`config.mk`:
```
export PLATFORM = ihp-sg13g2
export DESIGN_NAME = serum_pkt_arb_flat
export DESIGN_NICKNAME = d
export VERILOG_FILES = /design/src/rtl/serum_arb_pkg.sv /design/src/rtl/serum_pkt_arb_if.sv /design/src/rtl/serum_rr_pick.sv /design/src/rtl/serum_pkt_arb.sv /design/src/flat_wrapper.sv
export SDC_FILE = /design/constraint.sdc
export NUM_CORES = 1
export LEC_CHECK = 0
export ABC_AREA = 1
export BUFFER_PORTS_ARGS = -buffer_cell sg13g2_buf_2
export CAP_MARGIN = 10
export CORE_MARGIN = 20
export CORE_UTILIZATION = 25
export CTS_CLUSTER_DIAMETER = 30
export CTS_CLUSTER_SIZE = 4
export DETAILED_ROUTE_END_ITERATION = 6
export SKIP_CTS_REPAIR_TIMING = 1
export SYNTH_ARGS = -nofsm -noshare
export SYNTH_HDL_FRONTEND = slang
export SYNTH_SLANG_ARGS = --single-unit
```
`constraint.sdc`:
```
create_clock -name clk -period 2.6 [get_ports clk]
set_input_delay 0.13 -clock clk [delete_from_list [all_inputs] [get_ports clk]]
set_output_delay 0.13 -clock clk [all_outputs]
set_load 0.01 [all_outputs]
```
`src/rtl/serum_arb_pkg.sv`:
```
// serum_arb_pkg
// Shared types and helpers for the serum packet arbiter.
//   arb_state_e : arbiter FSM states (idle / packet granted)
//   STAT_W      : width of the per-requester packet counters
//   rr_next     : round-robin successor of an index, wrapping n-1 -> 0
package serum_arb_pkg;

  typedef enum logic {ARB_IDLE, ARB_GRANT} arb_state_e;

  localparam int STAT_W = 16;

  function automatic int unsigned rr_next(input int unsigned ptr, input int unsigned n);
    return (ptr + 1 >= n) ? 0 : ptr + 1;
  endfunction

endpackage

```
`src/rtl/serum_pkt_arb_if.sv`:
```
// serum_pkt_arb_if
// Bundles the upstream per-requester beat channels and the shared downstream
// beat channel of the packet arbiter.
//   req_valid/req_data/req_last : per-requester beats, requester i at [i*DW +: DW]
//   req_ready                   : per-requester ready, only the owner may see 1
//   out_valid/out_data/out_last : downstream beat
//   out_ready                   : downstream ready
// Modports: master = traffic side (sources + sink), slave = arbiter.
interface serum_pkt_arb_if #(
  parameter int N_REQ = 4,
  parameter int DW    = 32
);

  logic [N_REQ-1:0]    req_valid;
  logic [N_REQ*DW-1:0] req_data;
  logic [N_REQ-1:0]    req_last;
  logic [N_REQ-1:0]    req_ready;
  logic                out_valid;
  logic [DW-1:0]       out_data;
  logic                out_last;
  logic                out_ready;

  modport master (
    output req_valid, req_data, req_last, out_ready,
    input  req_ready, out_valid, out_data, out_last
  );

  modport slave (
    input  req_valid, req_data, req_last, out_ready,
    output req_ready, out_valid, out_data, out_last
  );

endinterface

```
`src/rtl/serum_rr_pick.sv`:
```
// serum_rr_pick
// Combinational round-robin picker: finds the first set bit of req searching
// upward from ptr and wrapping at N_REQ-1.
//   req   : request vector
//   ptr   : search start index
//   found : at least one request set
//   idx   : index of the selected request (0 when none)
module serum_rr_pick #(
  parameter int N_REQ = 4,
  localparam int IW   = $clog2(N_REQ)
) (
  input  logic [N_REQ-1:0] req,
  input  logic [IW-1:0]    ptr,
  output logic             found,
  output logic [IW-1:0]    idx
);

  localparam int SW = IW + 1;

  logic [N_REQ-1:0] rot;
  logic [SW-1:0]    sum;

  // Rotate so the search start lands on bit 0, then take the lowest set bit
  // (descending loop: the last hit written is the lowest one) and map the
  // rotated position back to a requester index modulo N_REQ.
  always_comb begin
    rot   = (req >> ptr) | (req << (N_REQ - int'(ptr)));
    found = 1'b0;
    idx   = '0;
    sum   = '0;
    for (int i = N_REQ - 1; i >= 0; i--) begin
      if (rot[i]) begin
        found = 1'b1;
        sum   = {1'b0, ptr} + SW'(i);
        if (sum >= SW'(N_REQ)) sum = sum - SW'(N_REQ);
        idx   = sum[IW-1:0];
      end
    end
  end

endmodule

```
`src/rtl/serum_pkt_arb.sv`:
```
// serum_pkt_arb
// Round-robin packet arbiter: one downstream packet port shared by N_REQ
// sources. A whole packet (up to and including last) is passed through with
// zero latency, then the arbiter spends one idle cycle re-arbitrating.
// A watchdog forces last on beat MAX_BEATS of a packet and pulses wdog_err.
//   clk, rst_n : clock, asynchronous active-low reset
//   bus        : serum_pkt_arb_if.slave, upstream and downstream beat channels
//   grant_id   : current / most recent owner
//   busy       : packet in progress
//   wdog_err   : one-cycle pulse after a watchdog-forced release
//   stat_sel   : packet counter readout select
//   stat_cnt   : registered packet count of requester stat_sel
// Build option: SERUM_ARB_STATS_EN adds 16-bit saturating per-requester
// packet counters; when undefined stat_cnt is 0 and stat_sel is ignored.
module serum_pkt_arb
  import serum_arb_pkg::*;
#(
  parameter int N_REQ     = 4,
  parameter int DW        = 32,
  parameter int MAX_BEATS = 64,
  localparam int IW       = $clog2(N_REQ)
) (
  input  logic              clk,
  input  logic              rst_n,
  serum_pkt_arb_if.slave    bus,
  output logic [IW-1:0]     grant_id,
  output logic              busy,
  output logic              wdog_err,
  input  logic [IW-1:0]     stat_sel,
  output logic [STAT_W-1:0] stat_cnt
);

  localparam int BW = $clog2(MAX_BEATS);

  arb_state_e       state_q, state_d;
  logic [IW-1:0]    ptr_q, ptr_d;
  logic [IW-1:0]    grant_q, grant_d;
  logic [BW-1:0]    beat_cnt_q, beat_cnt_d;
  logic             wdog_q, wdog_d;

  logic             pick_found;
  logic [IW-1:0]    pick_idx;
  logic             sel_valid, sel_last, out_valid_c, out_last_c;
  logic             force_last, accept, release_pkt;
  logic [DW-1:0]    sel_data;
  logic [N_REQ-1:0] req_ready_c;

  serum_rr_pick #(.N_REQ(N_REQ)) u_pick (
    .req   (bus.req_valid),
    .ptr   (ptr_q),
    .found (pick_found),
    .idx   (pick_idx)
  );

  // Owner mux: the granted source drives the downstream port directly and
  // only it sees out_ready; nothing is buffered.
  always_comb begin
    sel_valid   = 1'b0;
    sel_last    = 1'b0;
    sel_data    = '0;
    req_ready_c = '0;
    for (int i = 0; i < N_REQ; i++) begin
      if (grant_q == IW'(i)) begin
        sel_valid      = bus.req_valid[i];
        sel_last       = bus.req_last[i];
        sel_data       = bus.req_data[i*DW +: DW];
        req_ready_c[i] = (state_q == ARB_GRANT) && bus.out_ready;
      end
    end
  end

  assign force_last  = (state_q == ARB_GRANT) && (beat_cnt_q == BW'(MAX_BEATS - 1));
  assign out_valid_c = (state_q == ARB_GRANT) && sel_valid;
  assign out_last_c  = sel_last || force_last;
  assign accept      = out_valid_c && bus.out_ready;
  assign release_pkt = accept && out_last_c;

  assign bus.out_valid = out_valid_c;
  assign bus.out_data  = sel_data;
  assign bus.out_last  = out_last_c;
  assign bus.req_ready = req_ready_c;

  // Next-state logic: IDLE picks an owner, GRANT counts beats until a real or
  // forced last is accepted, then hands the pointer to the next requester.
  always_comb begin
    state_d    = state_q;
    ptr_d      = ptr_q;
    grant_d    = grant_q;
    beat_cnt_d = beat_cnt_q;
    wdog_d     = 1'b0;
    case (state_q)
      ARB_IDLE: begin
        if (pick_found) begin
          grant_d = pick_idx;
          state_d = ARB_GRANT;
        end
      end
      ARB_GRANT: begin
        if (release_pkt) begin
          state_d    = ARB_IDLE;
          ptr_d      = IW'(rr_next(32'(grant_q), 32'(N_REQ)));
          beat_cnt_d = '0;
          wdog_d     = force_last;
        end else if (accept) begin
          beat_cnt_d = beat_cnt_q + 1'b1;
        end
      end
      default: state_d = ARB_IDLE;
    endcase
  end

  // State registers; reset truncates any packet in flight.
  always_ff @(posedge clk or negedge rst_n) begin
    if (!rst_n) begin
      state_q    <= ARB_IDLE;
      ptr_q      <= '0;
      grant_q    <= '0;
      beat_cnt_q <= '0;
      wdog_q     <= 1'b0;
    end else begin
      state_q    <= state_d;
      ptr_q      <= ptr_d;
      grant_q    <= grant_d;
      beat_cnt_q <= beat_cnt_d;
      wdog_q     <= wdog_d;
    end
  end

  assign grant_id = grant_q;
  assign busy     = (state_q == ARB_GRANT);
  assign wdog_err = wdog_q;

`ifdef SERUM_ARB_STATS_EN
  logic [STAT_W-1:0] cnt_q [N_REQ];
  logic [STAT_W-1:0] cnt_d [N_REQ];
  logic [STAT_W-1:0] stat_q, stat_d;

  // Saturating count of released packets per owner (forced releases too);
  // readout is registered, so it shows the count as of the previous cycle.
  always_comb begin
    stat_d = '0;
    for (int i = 0; i < N_REQ; i++) begin
      cnt_d[i] = cnt_q[i];
      if (release_pkt && (grant_q == IW'(i)) && (cnt_q[i] != '1)) cnt_d[i] = cnt_q[i] + 1'b1;
      if (stat_sel == IW'(i)) stat_d = cnt_q[i];
    end
  end

  always_ff @(posedge clk or negedge rst_n) begin
    if (!rst_n) begin
      for (int i = 0; i < N_REQ; i++) cnt_q[i] <= '0;
      stat_q <= '0;
    end else begin
      for (int i = 0; i < N_REQ; i++) cnt_q[i] <= cnt_d[i];
      stat_q <= stat_d;
    end
  end

  assign stat_cnt = stat_q;
`else
  logic unused_stat_sel;
  assign unused_stat_sel = ^stat_sel;
  assign stat_cnt        = '0;
`endif

endmodule

```
`src/flat_wrapper.sv`:
```
// flat-port wrapper written by rule: the top's interface ports become plain ports
module serum_pkt_arb_flat import serum_arb_pkg::*;
#(
  parameter int N_REQ     = 4,
  parameter int DW        = 32,
  parameter int MAX_BEATS = 64,
  localparam int IW       = $clog2(N_REQ)
)
  (clk, rst_n, grant_id, busy, wdog_err, stat_sel, stat_cnt, bus_req_valid, bus_req_data, bus_req_last, bus_out_ready, bus_req_ready, bus_out_valid, bus_out_data, bus_out_last);
  serum_pkt_arb_if #(.N_REQ(N_REQ), .DW(DW)) bus_i ();
  input  logic clk;
  input  logic rst_n;
  output logic [IW-1:0] grant_id;
  output logic busy;
  output logic wdog_err;
  input  logic [IW-1:0] stat_sel;
  output logic [STAT_W-1:0] stat_cnt;
  input wire logic [$bits(bus_i.req_valid)-1:0] bus_req_valid;
  input wire logic [$bits(bus_i.req_data)-1:0] bus_req_data;
  input wire logic [$bits(bus_i.req_last)-1:0] bus_req_last;
  input wire logic [$bits(bus_i.out_ready)-1:0] bus_out_ready;
  output wire logic [$bits(bus_i.req_ready)-1:0] bus_req_ready;
  output wire logic [$bits(bus_i.out_valid)-1:0] bus_out_valid;
  output wire logic [$bits(bus_i.out_data)-1:0] bus_out_data;
  output wire logic [$bits(bus_i.out_last)-1:0] bus_out_last;
  assign bus_i.req_valid = bus_req_valid;
  assign bus_i.req_data = bus_req_data;
  assign bus_i.req_last = bus_req_last;
  assign bus_i.out_ready = bus_out_ready;
  assign bus_req_ready = bus_i.req_ready;
  assign bus_out_valid = bus_i.out_valid;
  assign bus_out_data = bus_i.out_data;
  assign bus_out_last = bus_i.out_last;
  serum_pkt_arb #(.N_REQ(N_REQ), .DW(DW), .MAX_BEATS(MAX_BEATS)) u_core (.clk(clk), .rst_n(rst_n), .bus(bus_i), .grant_id(grant_id), .busy(busy), .wdog_err(wdog_err), .stat_sel(stat_sel), .stat_cnt(stat_cnt));
endmodule
```
`ihp-sg13g2_excerpts/config.mk`:
```
# Excerpt of ihp-sg13g2/config.mk
# A value set with ?= is a default, which the design's own settings replace.
export DONT_USE_CELLS += \
sg13g2_lgcp_1 \
sg13g2_sighold \
sg13g2_slgcp_1 \
sg13g2_dfrbp_2
export IO_PLACER_V ?= Metal2
export IO_PLACER_H ?= Metal3
export CORE_MARGIN ?= 17.5
export PLACE_DENSITY ?= 0.65
export MIN_ROUTING_LAYER    ?= Metal2
export MAX_ROUTING_LAYER    ?= Metal5
```
`ihp-sg13g2_excerpts/tech.lef`:
```
# Excerpt of ihp-sg13g2/lef/sg13g2_tech.lef
LAYER Metal1
  TYPE ROUTING ;
  DIRECTION HORIZONTAL ;
  PITCH 0.42 ;
  WIDTH 0.16 ;
END Metal1
LAYER Metal2
  TYPE ROUTING ;
  DIRECTION VERTICAL ;
  PITCH 0.48 ;
  WIDTH 0.20 ;
END Metal2
LAYER Metal3
  TYPE ROUTING ;
  DIRECTION HORIZONTAL ;
  PITCH 0.42 ;
  WIDTH 0.20 ;
END Metal3
LAYER Metal4
  TYPE ROUTING ;
  DIRECTION VERTICAL ;
  PITCH 0.48 ;
  WIDTH 0.20 ;
END Metal4
LAYER Metal5
  TYPE ROUTING ;
  DIRECTION HORIZONTAL ;
  PITCH 0.42 ;
  WIDTH 0.20 ;
END Metal5
# Excerpt of ihp-sg13g2/lef/sg13g2_stdcell.lef
SITE CoreSite
  CLASS CORE ;
  SIZE 0.48 BY 3.78 ;
END CoreSite
```
`ihp-sg13g2_excerpts/setRC.tcl`:
```
# Excerpt of ihp-sg13g2/setRC.tcl
# Resistance in kohm and capacitance in pF, per um of wire. Final timing uses extracted values instead.
set_layer_rc -layer Metal2 -resistance 2.53519E-03 -capacitance 1.69121E-04
set_layer_rc -layer Metal3 -resistance 1.54329E-03 -capacitance 1.82832E-04
set_layer_rc -layer Metal4 -resistance 6.31424E-04 -capacitance 1.66454E-04
set_layer_rc -layer Metal5 -resistance 6.84051E-04 -capacitance 8.57431E-05
set_wire_rc -signal -resistance 2.07259E-03 -capacitance 1.73072E-04
set_wire_rc -clock -resistance 2.48603E-03 -capacitance 1.44812E-04
```
`ihp-sg13g2_excerpts/cells.lib`:
```
/* Excerpt of the cell library that the flow read, with its values unchanged. It holds, for a
   selection of cell families, the type with the most total area after synthesis (run 1). It also
   covers part of the worst setup path after layout (run 1). Some of that path's arcs have their
   delay table, in full. Everything else is left out. */
/* ihp-sg13g2/lib/sg13g2_stdcell_typ_1p20V_25C.lib */
library (sg13g2_stdcell_typ_1p20V_25C) {
  delay_model : table_lookup;
  capacitive_load_unit (1,pf);
  leakage_power_unit : "1pW";
  time_unit : "1ns";
  voltage_unit : "1V";
  nom_temperature : 25;
  nom_voltage : 1.2;
  operating_conditions (sg13g2_stdcell_typ_1p20V_25C) {
    process : 1;
    temperature : 25;
    voltage : 1.2;
  }
  lu_table_template (TIMING_DELAY_7x7ds1) {
    variable_1 : input_net_transition;
    variable_2 : total_output_net_capacitance;
  }
  cell (sg13g2_a22oi_1) {
    area : 10.8486;
    cell_leakage_power : 138.865;
    pin (Y) {
      direction : "output";
      function : "!((A1*A2)+(B1*B2))";
    }
    pin (A1) {
      direction : "input";
      capacitance : 0.00310361;
    }
    pin (A2) {
      direction : "input";
      capacitance : 0.00309569;
    }
    pin (B1) {
      direction : "input";
      capacitance : 0.00303787;
    }
    pin (B2) {
      direction : "input";
      capacitance : 0.00301539;
    }
  }
  cell (sg13g2_dfrbpq_1) {
    area : 48.9888;
    cell_leakage_power : 510.516;
    pin (Q) {
      direction : "output";
      function : "IQ";
      timing () {
        related_pin : "CLK";
        timing_sense : non_unate;
        timing_type : rising_edge;
        cell_rise (TIMING_DELAY_7x7ds1) {
          index_1 ("0.0186, 0.0966, 0.174, 0.3294, 0.6408, 1.263, 2.5074");
          index_2 ("0.001, 0.0234, 0.039, 0.0648, 0.108, 0.18, 0.3");
          values ( \
            "0.156312, 0.221556, 0.264872, 0.336742, 0.456284, 0.655461, 0.98727", \
            "0.193883, 0.259702, 0.303134, 0.374646, 0.494267, 0.693571, 1.02603", \
            "0.219552, 0.28525, 0.328671, 0.400172, 0.519756, 0.718981, 1.05283", \
            "0.258003, 0.323679, 0.367198, 0.438686, 0.558207, 0.75734, 1.0894", \
            "0.313349, 0.378983, 0.422406, 0.494019, 0.613563, 0.812697, 1.14462", \
            "0.389671, 0.455303, 0.498808, 0.570266, 0.689911, 0.889149, 1.22102", \
            "0.492522, 0.55849, 0.601935, 0.673454, 0.793027, 0.992345, 1.32417" \
          );
        }
      }
    }
    pin (CLK) {
      direction : "input";
      capacitance : 0.00276968;
    }
    pin (D) {
      direction : "input";
      capacitance : 0.00141962;
    }
    pin (RESET_B) {
      direction : "input";
      capacitance : 0.00508666;
    }
    ff (IQ,IQN) {
      clear : "RESET_B'";
      clocked_on : "CLK";
      next_state : "D";
    }
  }
  cell (sg13g2_inv_2) {
    area : 7.2576;
    pin (Y) {
      direction : "output";
      function : "!(A)";
      timing () {
        related_pin : "A";
        timing_sense : negative_unate;
        timing_type : combinational;
        cell_fall (TIMING_DELAY_7x7ds1) {
          index_1 ("0.0186, 0.0966, 0.174, 0.3294, 0.6408, 1.263, 2.5074");
          index_2 ("0.001, 0.0468, 0.078, 0.1296, 0.216, 0.36, 0.6");
          values ( \
            "0.0173028, 0.0716669, 0.106156, 0.163123, 0.258475, 0.417396, 0.68226", \
            "0.0342181, 0.117249, 0.15504, 0.213225, 0.308645, 0.46743, 0.732307", \
            "0.0429622, 0.15119, 0.195612, 0.259395, 0.357625, 0.516723, 0.781222", \
            "0.0539328, 0.201876, 0.259013, 0.336465, 0.4471, 0.613105, 0.878538", \
            "0.0687964, 0.27678, 0.354385, 0.456963, 0.594909, 0.787725, 1.07158", \
            "0.0883517, 0.380479, 0.491683, 0.632519, 0.819937, 1.06572, 1.40555", \
            "0.113438, 0.515765, 0.676644, 0.88139, 1.14059, 1.48104, 1.92428" \
          );
        }
      }
    }
    pin (A) {
      direction : "input";
      capacitance : 0.00567488;
    }
  }
  cell (sg13g2_nand2_1) {
    area : 7.2576;
    cell_leakage_power : 81.2456;
    pin (Y) {
      direction : "output";
      function : "!(A*B)";
    }
    pin (A) {
      direction : "input";
      capacitance : 0.00288593;
    }
    pin (B) {
      direction : "input";
      capacitance : 0.00297812;
    }
  }
}
```
The excerpt's cells in the synthesized netlist (run 1).
Instances and area: a22oi_1 (count 66, area of all instances 716.0 um2); nand2_1 (count 91, area of all instances 660.4 um2); dfrbpq_1 (count 12, area of all instances 587.9 um2); inv_2 (count 1, area of all instances 7.3 um2); types not in the excerpt (17) (count 93, area of all instances 742.1 um2); all cells (count 263, area of all instances 2713.7 um2).

Cell delays on the worst setup path of the routed design (run 1). With extracted wires. A load is pins plus wire; the timer also models wire resistance, so a delay can differ from the table's value at that load.

Path kind: register to output. Launch clock arrival: 0.1714 ns.

Arc by arc: dfrbpq_1 (arc CLK -> Q, edge in and out rise -> rise, input wire delay 0.0000 ns, input transition 0.0425 ns, load capacitance 0.0285 pF, arc delay 0.2471 ns, arrival at the output 0.4184 ns); inv_2 (arc A -> Y, edge in and out rise -> fall, input wire delay 0.0005 ns, input transition 0.1211 ns, load capacitance 0.0149 pF, arc delay 0.0646 ns, arrival at the output 0.4835 ns); nor2_2 (arc B -> Y, edge in and out fall -> rise, input wire delay 0.0002 ns, input transition 0.0452 ns, load capacitance 0.0173 pF, arc delay 0.0910 ns, arrival at the output 0.5746 ns); buf_1 (arc A -> X, edge in and out rise -> rise, input wire delay 0.0001 ns, input transition 0.0936 ns, load capacitance 0.0317 pF, arc delay 0.1708 ns, arrival at the output 0.7455 ns); buf_1 (arc A -> X, edge in and out rise -> rise, input wire delay 0.0004 ns, input transition 0.1349 ns, load capacitance 0.0369 pF, arc delay 0.1973 ns, arrival at the output 0.9432 ns); buf_1 (arc A -> X, edge in and out rise -> rise, input wire delay 0.0003 ns, input transition 0.1561 ns, load capacitance 0.0384 pF, arc delay 0.2073 ns, arrival at the output 1.1508 ns); a22oi_1 (arc A1 -> Y, edge in and out rise -> fall, input wire delay 0.0009 ns, input transition 0.1622 ns, load capacitance 0.0059 pF, arc delay 0.1197 ns, arrival at the output 1.2714 ns); nand2_1 (arc A -> Y, edge in and out fall -> rise, input wire delay 0.0001 ns, input transition 0.0841 ns, load capacitance 0.0053 pF, arc delay 0.0562 ns, arrival at the output 1.3277 ns); buf_2 (arc A -> X, edge in and out rise -> rise, input wire delay 0.0001 ns, input transition 0.0456 ns, load capacitance 0.0140 pF, arc delay 0.0890 ns, arrival at the output 1.4168 ns).

Arrival time: 1.4170 ns. Required time: 2.4700 ns. Path slack: 1.0530 ns.

==> results of run 1 <==
## cells in the mapped netlist
cell | count | area [µm²]
nand2b_1 | 1 | 9.07
tielo | 1 | 7.26
a21oi_1 | 8 | 72.6
nand3_1 | 6 | 54.4
o21ai_1 | 1 | 9.07
inv_2 | 1 | 7.26
nor2b_1 | 6 | 54.4
a22oi_1 | 66 | 716
nor3_1 | 1 | 9.07
buf_4 | 1 | 14.5
dfrbpq_1 | 12 | 588
xor2_1 | 1 | 14.5
nor2_2 | 3 | 32.7
xnor2_1 | 2 | 29.0
nand3b_1 | 1 | 12.7
inv_1 | 14 | 76.2
buf_1 | 29 | 210
and2_1 | 1 | 9.07
nor2_1 | 16 | 116
nand2_2 | 1 | 10.9
nand2_1 | 91 | 660
## area by class of cell
cell class	count	area, µm²	area share, %
tie	16	116	2.61
inverter	15	83.5	1.88
multi-input combinational	205	1810	40.8
clock buffer	3	43.5	0.980
sequential	12	588	13.2
timing repair buffer	203	1800	40.5
## sequential cells by signal, indices dropped and copies added (netlist names)
register / flops
u_core.wdog_err: 1
u_core.beat_cnt_q: 6
u_core.ptr_q: 2
u_core.grant_id: 2
u_core.busy: 1
## worst paths after layout
kind,startpoint,endpoint,slack [ns],depth (start not counted)
setup reg to reg,u_core.grant_id[0],u_core.beat_cnt_q[4],1.19,10
max in group asynchronous,rst_n,u_core.ptr_q[1],2.15,2
min in group clk,u_core.beat_cnt_q[1],u_core.beat_cnt_q[1],0.29,2
setup / recovery,u_core.grant_id[0],bus_out_data[20],1.05,8
hold reg to reg,u_core.beat_cnt_q[1],u_core.beat_cnt_q[1],0.29,2
hold / removal,rst_n,u_core.beat_cnt_q[3],0.16,1
## kinds of logic after synthesis
| logic type | after synthesis |
|---|---|
| flops | 12 |
| xor+xnor | 3 |
| compound gates | 75 |
| simple gates | 127 |
| buf+inv | 45 |
| other cells | 1 |
## per-layer routing
metal	vias to the layer above	wire length [µm]	part of all wire, %
Metal1	1275	-	-
Metal2	1130	6840	54
Metal3	45	5550	44
Metal4	0	217	1.7
Metal5	-	0	0
## critical path: cells and delay by family, from the launching register on
kind	cells	cell delay [ns]
AO/OA/AOI/OAI	1	0.12
buffers and inverters	5	0.73
flip-flops	1	0.25
AND/OR/NAND/NOR	2	0.15
## metrics by stage
step / total power, mW / setup WS [ns]
CTS: 1.59 / 1.01
finish: 1.57 / 1.05
global placement: 1.49 / 1.20
global route: 1.72 / 0.866
floorplan: 1.01 / 1.55
detailed placement: 1.50 / 1.16
## report_power, final
part	internal, mW	switching (mW)
Combinational	0.467	0.652
Clock	0.0424	0.0378
Sequential	0.333	0.0410
Total	0.842	0.731
==> impl_metrics.csv, run 1 <==
group,metric,value,unit
placed_design,placed_area,0.00440,mm²
layout,area_delta_synth_final,63.6,%
route,drtPass1Iterations,4,
clocking,numCtsBuffers,3,
layout,layout_commonest_cell,"buf_2",
placed_design,dp_cells,451,
synthesis,syn-cell-area,0.00272,mm²
sta,hold_viol_final,0,
sta,skew,0.000350,ns
synthesis,syn_avg_cell_area,10.3,µm²
placed_design,gp_congestion,0.664,
synthesis,synth_simple_gate_area_share,35.7,%
power,powerDensity,354,mW/mm²
sta,finalSetupTns,0,ns
route,routedWlPerCell,27.8,µm
placed_design,port_buffers,180,
route,drtIter0Drc,104,
clocking,clkLatencyLatePin,0.17,ns
sta,max_freq,646,MHz
setup_path,crit_chain,"inv_2, nor2_2, buf_1, buf_1, buf_1, a22oi_1, nand2_1, buf_2",
status,status,"completed",
clocking,h-tree-depth,1,
grt,antenna_found_initial,0,
sta,relSlewSlack,90.8,%
sta,worst_slew_pin_slew,0.230,ns
synthesis,synth.distinct_cells,21,
route,drc,0,
setup_path,slowest_stage,"dfrbpq_1",
sta,finalMaxSlewViolations,0,
synthesis,netlist_instances,263,
layout,fin_nets,597,
worst_hold_path,hold_class,"input port to async pin",
setup_path,crit_fanout,8,
synthesis,muxShareOfSynthArea,0,%
grt,grtUsagemetal3,12.2,%
layout,drive_gt1_share,41.4,%
floorplan,num_rows,26,
sta,fin_crit,1.55,ns
layout,diodes,0,
floorplan,core,0.0102,mm²
grt,grt_usage,7.82,%
floorplan,io_pins,199,
synthesis,synth_seq_cells,12,
synthesis,synth_xor_area_share,1.60,%
power,ir_worst_vdd,4160,µV
sta,rsz0062_at_grt,"no",
placed_design,dp_hpwl,11300,µm
synthesis,yosysWarnings,1,
synthesis,synth-seq-area-share,21.7,%
clocking,cts_num_sinks,12,
floorplan,die_w,144,µm
floorplan,die_h,144,µm
sta,hold_ws,0.156,ns
grt,use_metal4,0,%
grt,grt_pass1_vias,2392,
grt,overflow,0,
setup_path,cp-end-kind,"output pin",
setup_path,critPathRequiredTime,2.47,ns
floorplan,dieArea,0.0208,mm²
setup_path,path_class,"flop to output pin",
grt,grt_max_degree,9,
sta,drv_fanout,0,
setup_path,critPathMaxStageDelay,0.25,ns
clocking,clk_pin_slew,0.04,ns
setup_path,start_kind,"flop",
power,p_leak,377,nW
sta,finalCritPeriodShare,59.5,%
layout,instances_no_fill,454,
setup_path,path_common_cell,"buf_1",
route,ant_nets,0,
grt,use_metal2,20.1,%
clocking,cts-root-buf,"buf_4",
layout,utilization,43.6,%
floorplan,initial_core_util,26.7,%
synthesis,synth-compound-area-share,29.4,%
synthesis,synth_comb_area_leader,"simple AND/OR/NAND/NOR gates",
grt,grt_pass1_wl,18100,µm
layout,n_fill_cell,701,
clocking,clock_path_buffers,2,
route,vias_per_cell,5.40,
layout,design_area,0.00444,mm²
job,drv.max_cap_violation_count,0,
layout,layout_common_cells,"buf_2 (180), nand2_1 (91), a22oi_1 (66), buf_1 (23)",
floorplan,n_tap_cell,0,
setup_path,worstPathArrival,1.42,ns
route,wl,12600,µm
grt,grt.busiest_layer,"Metal2",
sta,finalSetupViolations,0,
clocking,cts_tree,"built",
route,vias,2450,
No activity file was read; power rests on OpenSTA's default activity.
==> run 2: changes to the inputs <==
==> constraint.sdc (replaced) <==
create_clock -name clk -period 1.45 [get_ports clk]
set_input_delay 0.0725 -clock clk [delete_from_list [all_inputs] [get_ports clk]]
set_output_delay 0.0725 -clock clk [all_outputs]
set_load 0.01 [all_outputs]
==> run 2 against run 1 <==
Final cell count stayed put. Critical path type unchanged. First-iteration DRC count is 8.7% lower. Clock skew is 0.0012 ns higher. Critical path depth is 1 lower. Combinational power is 78% higher. Worst hold slack worse by 0.051 ns. Utilization is 0.12 points higher.
==> impl_metrics.csv, run 2 (synthesis gave the netlist of run 1 again) <==
group,metric,value,unit
floorplan,die_h,144,µm
layout,fin_nets,597,
layout,largest_register_ffs,6,
placed_design,gp_congestion,0.675,
status,status,"completed",
setup_path,cp-end-kind,"output pin",
sta,max_freq,765,MHz
grt,grt_pass1_vias,2334,
floorplan,n_tap_cell,0,
sta,hold_ws,0.105,ns
sta,finalCritPeriodShare,90.2,%
floorplan,die_w,144,µm
layout,n_fill_cell,699,
route,vias_per_cell,5.35,
job,drv.max_cap_violation_count,0,
clocking,h-tree-depth,1,
layout,utilization,43.7,%
layout,largest_register,"u_core.beat_cnt_q",
layout,layout_commonest_cell,"buf_2",
worst_hold_path,hold_class,"input port to async pin",
route,vias,2431,
grt,antenna_found_initial,0,
clocking,clkLatencyLatePin,0.17,ns
floorplan,core,0.0102,mm²
sta,skew,0.00152,ns
sta,finalMaxSlewViolations,0,
sta,relSlewSlack,91.1,%
setup_path,critPathRequiredTime,1.38,ns
clocking,numCtsBuffers,3,
setup_path,path_class,"flop to output pin",
grt,overflow,0,
power,p_leak,377,nW
route,routedWlPerCell,27.1,µm
floorplan,io_pins,199,
clocking,cts-root-buf,"buf_4",
layout,area_delta_synth_final,64.1,%
sta,finalSetupTns,0,ns
sta,setup_ws,0.143,ns
sta,hold_viol_final,0,
sta,fin_crit,1.31,ns
placed_design,dp_hpwl,11200,µm
floorplan,initial_core_util,26.7,%
clocking,clk_pin_slew,0.04,ns
power,powerDensity,631,mW/mm²
grt,grt_max_degree,9,
sta,worst_slew_pin_slew,0.222,ns
route,drtPass1Iterations,4,
layout,diodes,0,
floorplan,num_rows,26,
setup_path,start_kind,"flop",
power,ir_worst_vdd,7660,µV
layout,layout_common_cells,"buf_2 (187), nand2_1 (91), a22oi_1 (66)",
placed_design,place_ws,0.232,ns
route,wl,12300,µm
layout,drive_gt1_share,43.0,%
clocking,cts_tree,"built",
sta,finalSetupViolations,0,
clocking,clock_path_buffers,2,
route,ant_nets,0,
setup_path,crit_fanout,8,
layout,instances_no_fill,454,
grt,grt_usage,7.56,%
grt,grt_pass1_wl,17600,µm
route,drtIter0Drc,95,
sta,drv_fanout,0,
floorplan,dieArea,0.0208,mm²
route,drc,0,
placed_design,dp_cells,451,
setup_path,worstPathArrival,1.23,ns
placed_design,port_buffers,180,
sta,rsz0062_at_grt,"no",
clocking,cts_num_sinks,12,
==> run 2: cell types whose count changed in the layout (fill, tap and decap cells not counted) <==
cell   delta
buf_2     +7
buf_1     -7
==> run 2: where the power goes <==
group / total (mW) / switching, mW / internal (mW)
logic: 1.99 / 1.14 / 0.848
registers: 0.678 / 0.0806 / 0.598
clock network: 0.140 / 0.0636 / 0.0760
total: 2.81 / 1.29 / 1.52
==> run 2: layout make-up <==
cell class	instances	area [µm²]	area share, %
clock buffer	3	43.5	0.977
inverter	15	83.5	1.87
multi-input combinational	205	1810	40.7
sequential	12	588	13.2
tie	16	116	2.61
timing repair buffer	203	1810	40.7
==> run 2: routing by layer <==
| metal | wire length, µm | part of all wire (%) | track usage [%] |
|---|---|---|---|
| Metal2 | 6610 | 54 | 18.9 |
| Metal3 | 5400 | 44 | 12.1 |
| Metal4 | 300 | 2.4 | 0 |
| Metal5 | 0 | 0 | 0 |
==> run 2: worst paths after layout <==
path,cells after the start,endpoint,from,slack [ns]
hold reg to reg,2,u_core.wdog_err,u_core.beat_cnt_q[5],0.29
setup reg to reg,8,u_core.beat_cnt_q[3],u_core.grant_id[1],0.29
hold / removal,1,u_core.beat_cnt_q[5],rst_n,0.10
min in group clk,2,u_core.wdog_err,u_core.beat_cnt_q[5],0.29
setup / recovery,7,bus_out_data[11],u_core.grant_id[1],0.14
max in group asynchronous,2,u_core.beat_cnt_q[0],rst_n,1.06
==> run 2: worst max-delay path, cell delays in order (launching register included) <==
cell and delay [ns]:
dfrbpq_1 0.26, nand2_1 0.13, inv_1 0.07, buf_1 0.17
buf_1 0.20, a22oi_1 0.09, nand2_1 0.06, buf_2 0.09
==> run 2: stage by stage <==
step	cell area, µm²	power, mW
3_3_place_gp	4400	2.65
2_1_floorplan	2830	1.82
4_1_cts	4440	2.82
5_1_grt	4460	3.06
6_report	4460	2.81
3_5_place_dp	4400	2.67
==> run 3: changes to the inputs <==
--- a/config.mk
+++ b/config.mk
@@ -5,7 +5,6 @@
 export SDC_FILE = /design/constraint.sdc
 export NUM_CORES = 1
 export LEC_CHECK = 0
-export ABC_AREA = 1
 export BUFFER_PORTS_ARGS = -buffer_cell sg13g2_buf_2
 export CAP_MARGIN = 10
 export CORE_MARGIN = 20
==> run 3 against run 2 <==
Critical path depth fell by 3. Clock skew is 0.00074 ns lower. Largest cell class is now multi-input combinational cells. Fmax down 3.6%. Sequential cell count stayed put. Sequential power grew 2%. Combinational power up 16%. Worst setup slack worse by 0.049 ns. Largest power group unchanged. Global-route usage fell by 0.52 points.
==> impl_metrics.csv, run 3 <==
group,metric,value,unit
clocking,clock_path_buffers,2,
grt,grt_pass1_wl,16200,µm
synthesis,syn-cell-area,0.00280,mm²
sta,worst_slew_pin_slew,0.296,ns
synthesis,synth_seq_cells,12,
sta,rsz0062_at_grt,"no",
sta,hold_ws,0.0990,ns
clocking,cts_tree,"built",
grt,antenna_found_initial,0,
clocking,clkLatencyLatePin,0.17,ns
floorplan,die_w,146,µm
sta,max_freq,738,MHz
layout,drive_gt1_share,59.0,%
synthesis,yosys-top-cells-count,"mux4_1 (34), buf_1 (17), dfrbpq_1 (12), o21ai_1 (12)",
layout,fin_nets,470,
route,drtIter0Drc,102,
layout,diodes,0,
floorplan,n_tap_cell,0,
placed_design,gp_congestion,0.690,
setup_path,path_class,"flop to output pin",
layout,layout_commonest_cell,"buf_2",
power,pwr-share-comb,73.3,%
layout,instances_no_fill,327,
setup_path,start_kind,"flop",
floorplan,io_pins,199,
setup_path,reg2reg_depth,4,
sta,finalMaxSlewViolations,0,
synthesis,synth_most_common_cell,"mux4_1",
grt,grt_max_degree,9,
placed_design,dp_cells,324,
synthesis,synth_top_cell_area_share,46.2,%
power,ir_worst_vdd,5000,µV
setup_path,worstPathArrival,1.28,ns
floorplan,initial_core_util,26.0,%
layout,largest_register_ffs,6,
route,vias_per_cell,5.37,
clocking,clk_pin_slew,0.04,ns
synthesis,synth-seq-area-share,21.0,%
route,drc,0,
route,ant_nets,0,
sta,finalCritPeriodShare,93.5,%
setup_path,crit_fanout,7,
floorplan,dieArea,0.0213,mm²
power,power_frac_seq,22.1,%
placed_design,place_ws,0.253,ns
synthesis,synth_area_leaders,"mux4_1 (46%), dfrbpq_1 (21%), buf_1 (4.4%)",
route,routedWlPerCell,34.8,µm
synthesis,yosysWarnings,1,
sta,setup_ws,0.0942,ns
layout,area_delta_synth_final,59.7,%
synthesis,synth.distinct_cells,29,
floorplan,die_h,146,µm
layout,layout_common_cells,"buf_2 (185), mux4_1 (34), tielo (16), o21ai_1 (12), dfrbpq_1 (12)",
route,drtPass1Iterations,4,
sta,fin_crit,1.36,ns
power,pwr-share-clk,4.6,%
power,netSwitchingFraction,34.0,%
power,powerDensity,701,mW/mm²
clocking,h-tree-depth,1,
grt,overflow,0,
clocking,numCtsBuffers,3,
synthesis,synthFlopType,"dfrbpq_1",
power,p_switching,1.07,mW
power,p_leak,425,nW
setup_path,critPathRequiredTime,1.38,ns
job,drv.max_cap_violation_count,0,
grt,grt_pass1_vias,1990,
synthesis,synth_top_area_cell,"mux4_1",
synthesis,syn_avg_cell_area,20.0,µm²
clocking,cts_num_sinks,12,
sta,skew,0.000782,ns
placed_design,placed_area,0.00443,mm²
floorplan,num_rows,27,
sta,drv_fanout,0,
clocking,cts-root-buf,"buf_4",
sta,finalSetupViolations,0,
layout,design_area,0.00447,mm²
placed_design,dp_hpwl,10400,µm
route,vias,1755,
layout,utilization,41.5,%
grt,grt_usage,7.05,%
power,p_total,3.14,mW
power,power.internal,2.07,mW
route,wl,11400,µm
sta,hold_viol_final,0,
sta,relSlewSlack,88.2,%
floorplan,core,0.0108,mm²
placed_design,port_buffers,180,
synthesis,netlist_instances,140,
layout,largest_register,"u_core.beat_cnt_q",
status,status,"completed",
worst_hold_path,hold_class,"input port to async pin",
sta,finalSetupTns,0,ns
setup_path,cp-end-kind,"output pin",
[run 3: area by class of cell]
cell class | instances | area (µm²)
fillers | 669 | 6300
clock buffers | 3 | 43.5
tie cells | 16 | 116
multi-input cells | 94 | 1930
inverters | 6 | 32.7
flip-flops and latches | 12 | 588
repair buffers | 196 | 1770
[run 3: power groups by stage]
| stage | Sequential, mW | Clock, mW | Combinational, mW |
|---|---|---|---|
| floorplan | 0.664 | 0 | 1.63 |
| global placement | 0.700 | 0 | 2.30 |
| detailed placement | 0.701 | 0 | 2.32 |
| CTS | 0.698 | 0.149 | 2.32 |
| global route | 0.713 | 0.157 | 2.44 |
| finish | 0.694 | 0.145 | 2.30 |
[run 3: critical path, cell delays in order (launching register included)]
cell	delay, ns
dfrbpq_1	0.26
buf_2	0.17
buf_1	0.28
mux4_1	0.31
buf_2	0.09
[run 3: worst paths after layout]
check | from | to | slack (ns)
min in group clk | bus_req_valid[2] | u_core.busy | 0.17
worst min register to register | u_core.beat_cnt_q[5] | u_core.beat_cnt_q[5] | 0.32
worst min-delay path | rst_n | u_core.beat_cnt_q[5] | 0.1
max in group asynchronous | rst_n | u_core.busy | 1.04
worst max register to register | u_core.grant_id[0] | u_core.beat_cnt_q[3] | 0.26
worst max-delay path | u_core.grant_id[0] | bus_out_data[21] | 0.09
[run 3: routing by layer]
layer | up-vias | global-route usage (%) | part of all wire (%) | wire [µm]
Metal5 | - | 0 | 0.035 | 4
Metal1 | 942 | - | - | -
Metal4 | 2 | 0 | 0.69 | 78
Metal2 | 793 | 15.9 | 48 | 5470
Metal3 | 18 | 12.7 | 51 | 5810
[run 3: kinds of logic after synthesis]
logic type | count (synthesis) | synth area share [%]
AO/OA/AOI/OAI | 23 | 8.22
flip-flops | 12 | 21.0
other | 1 | 0.259
multiplexers | 38 | 48.8
AND/OR/NAND/NOR | 32 | 11.3
XOR/XNOR | 1 | 0.518
buffers and inverters | 33 | 9.91
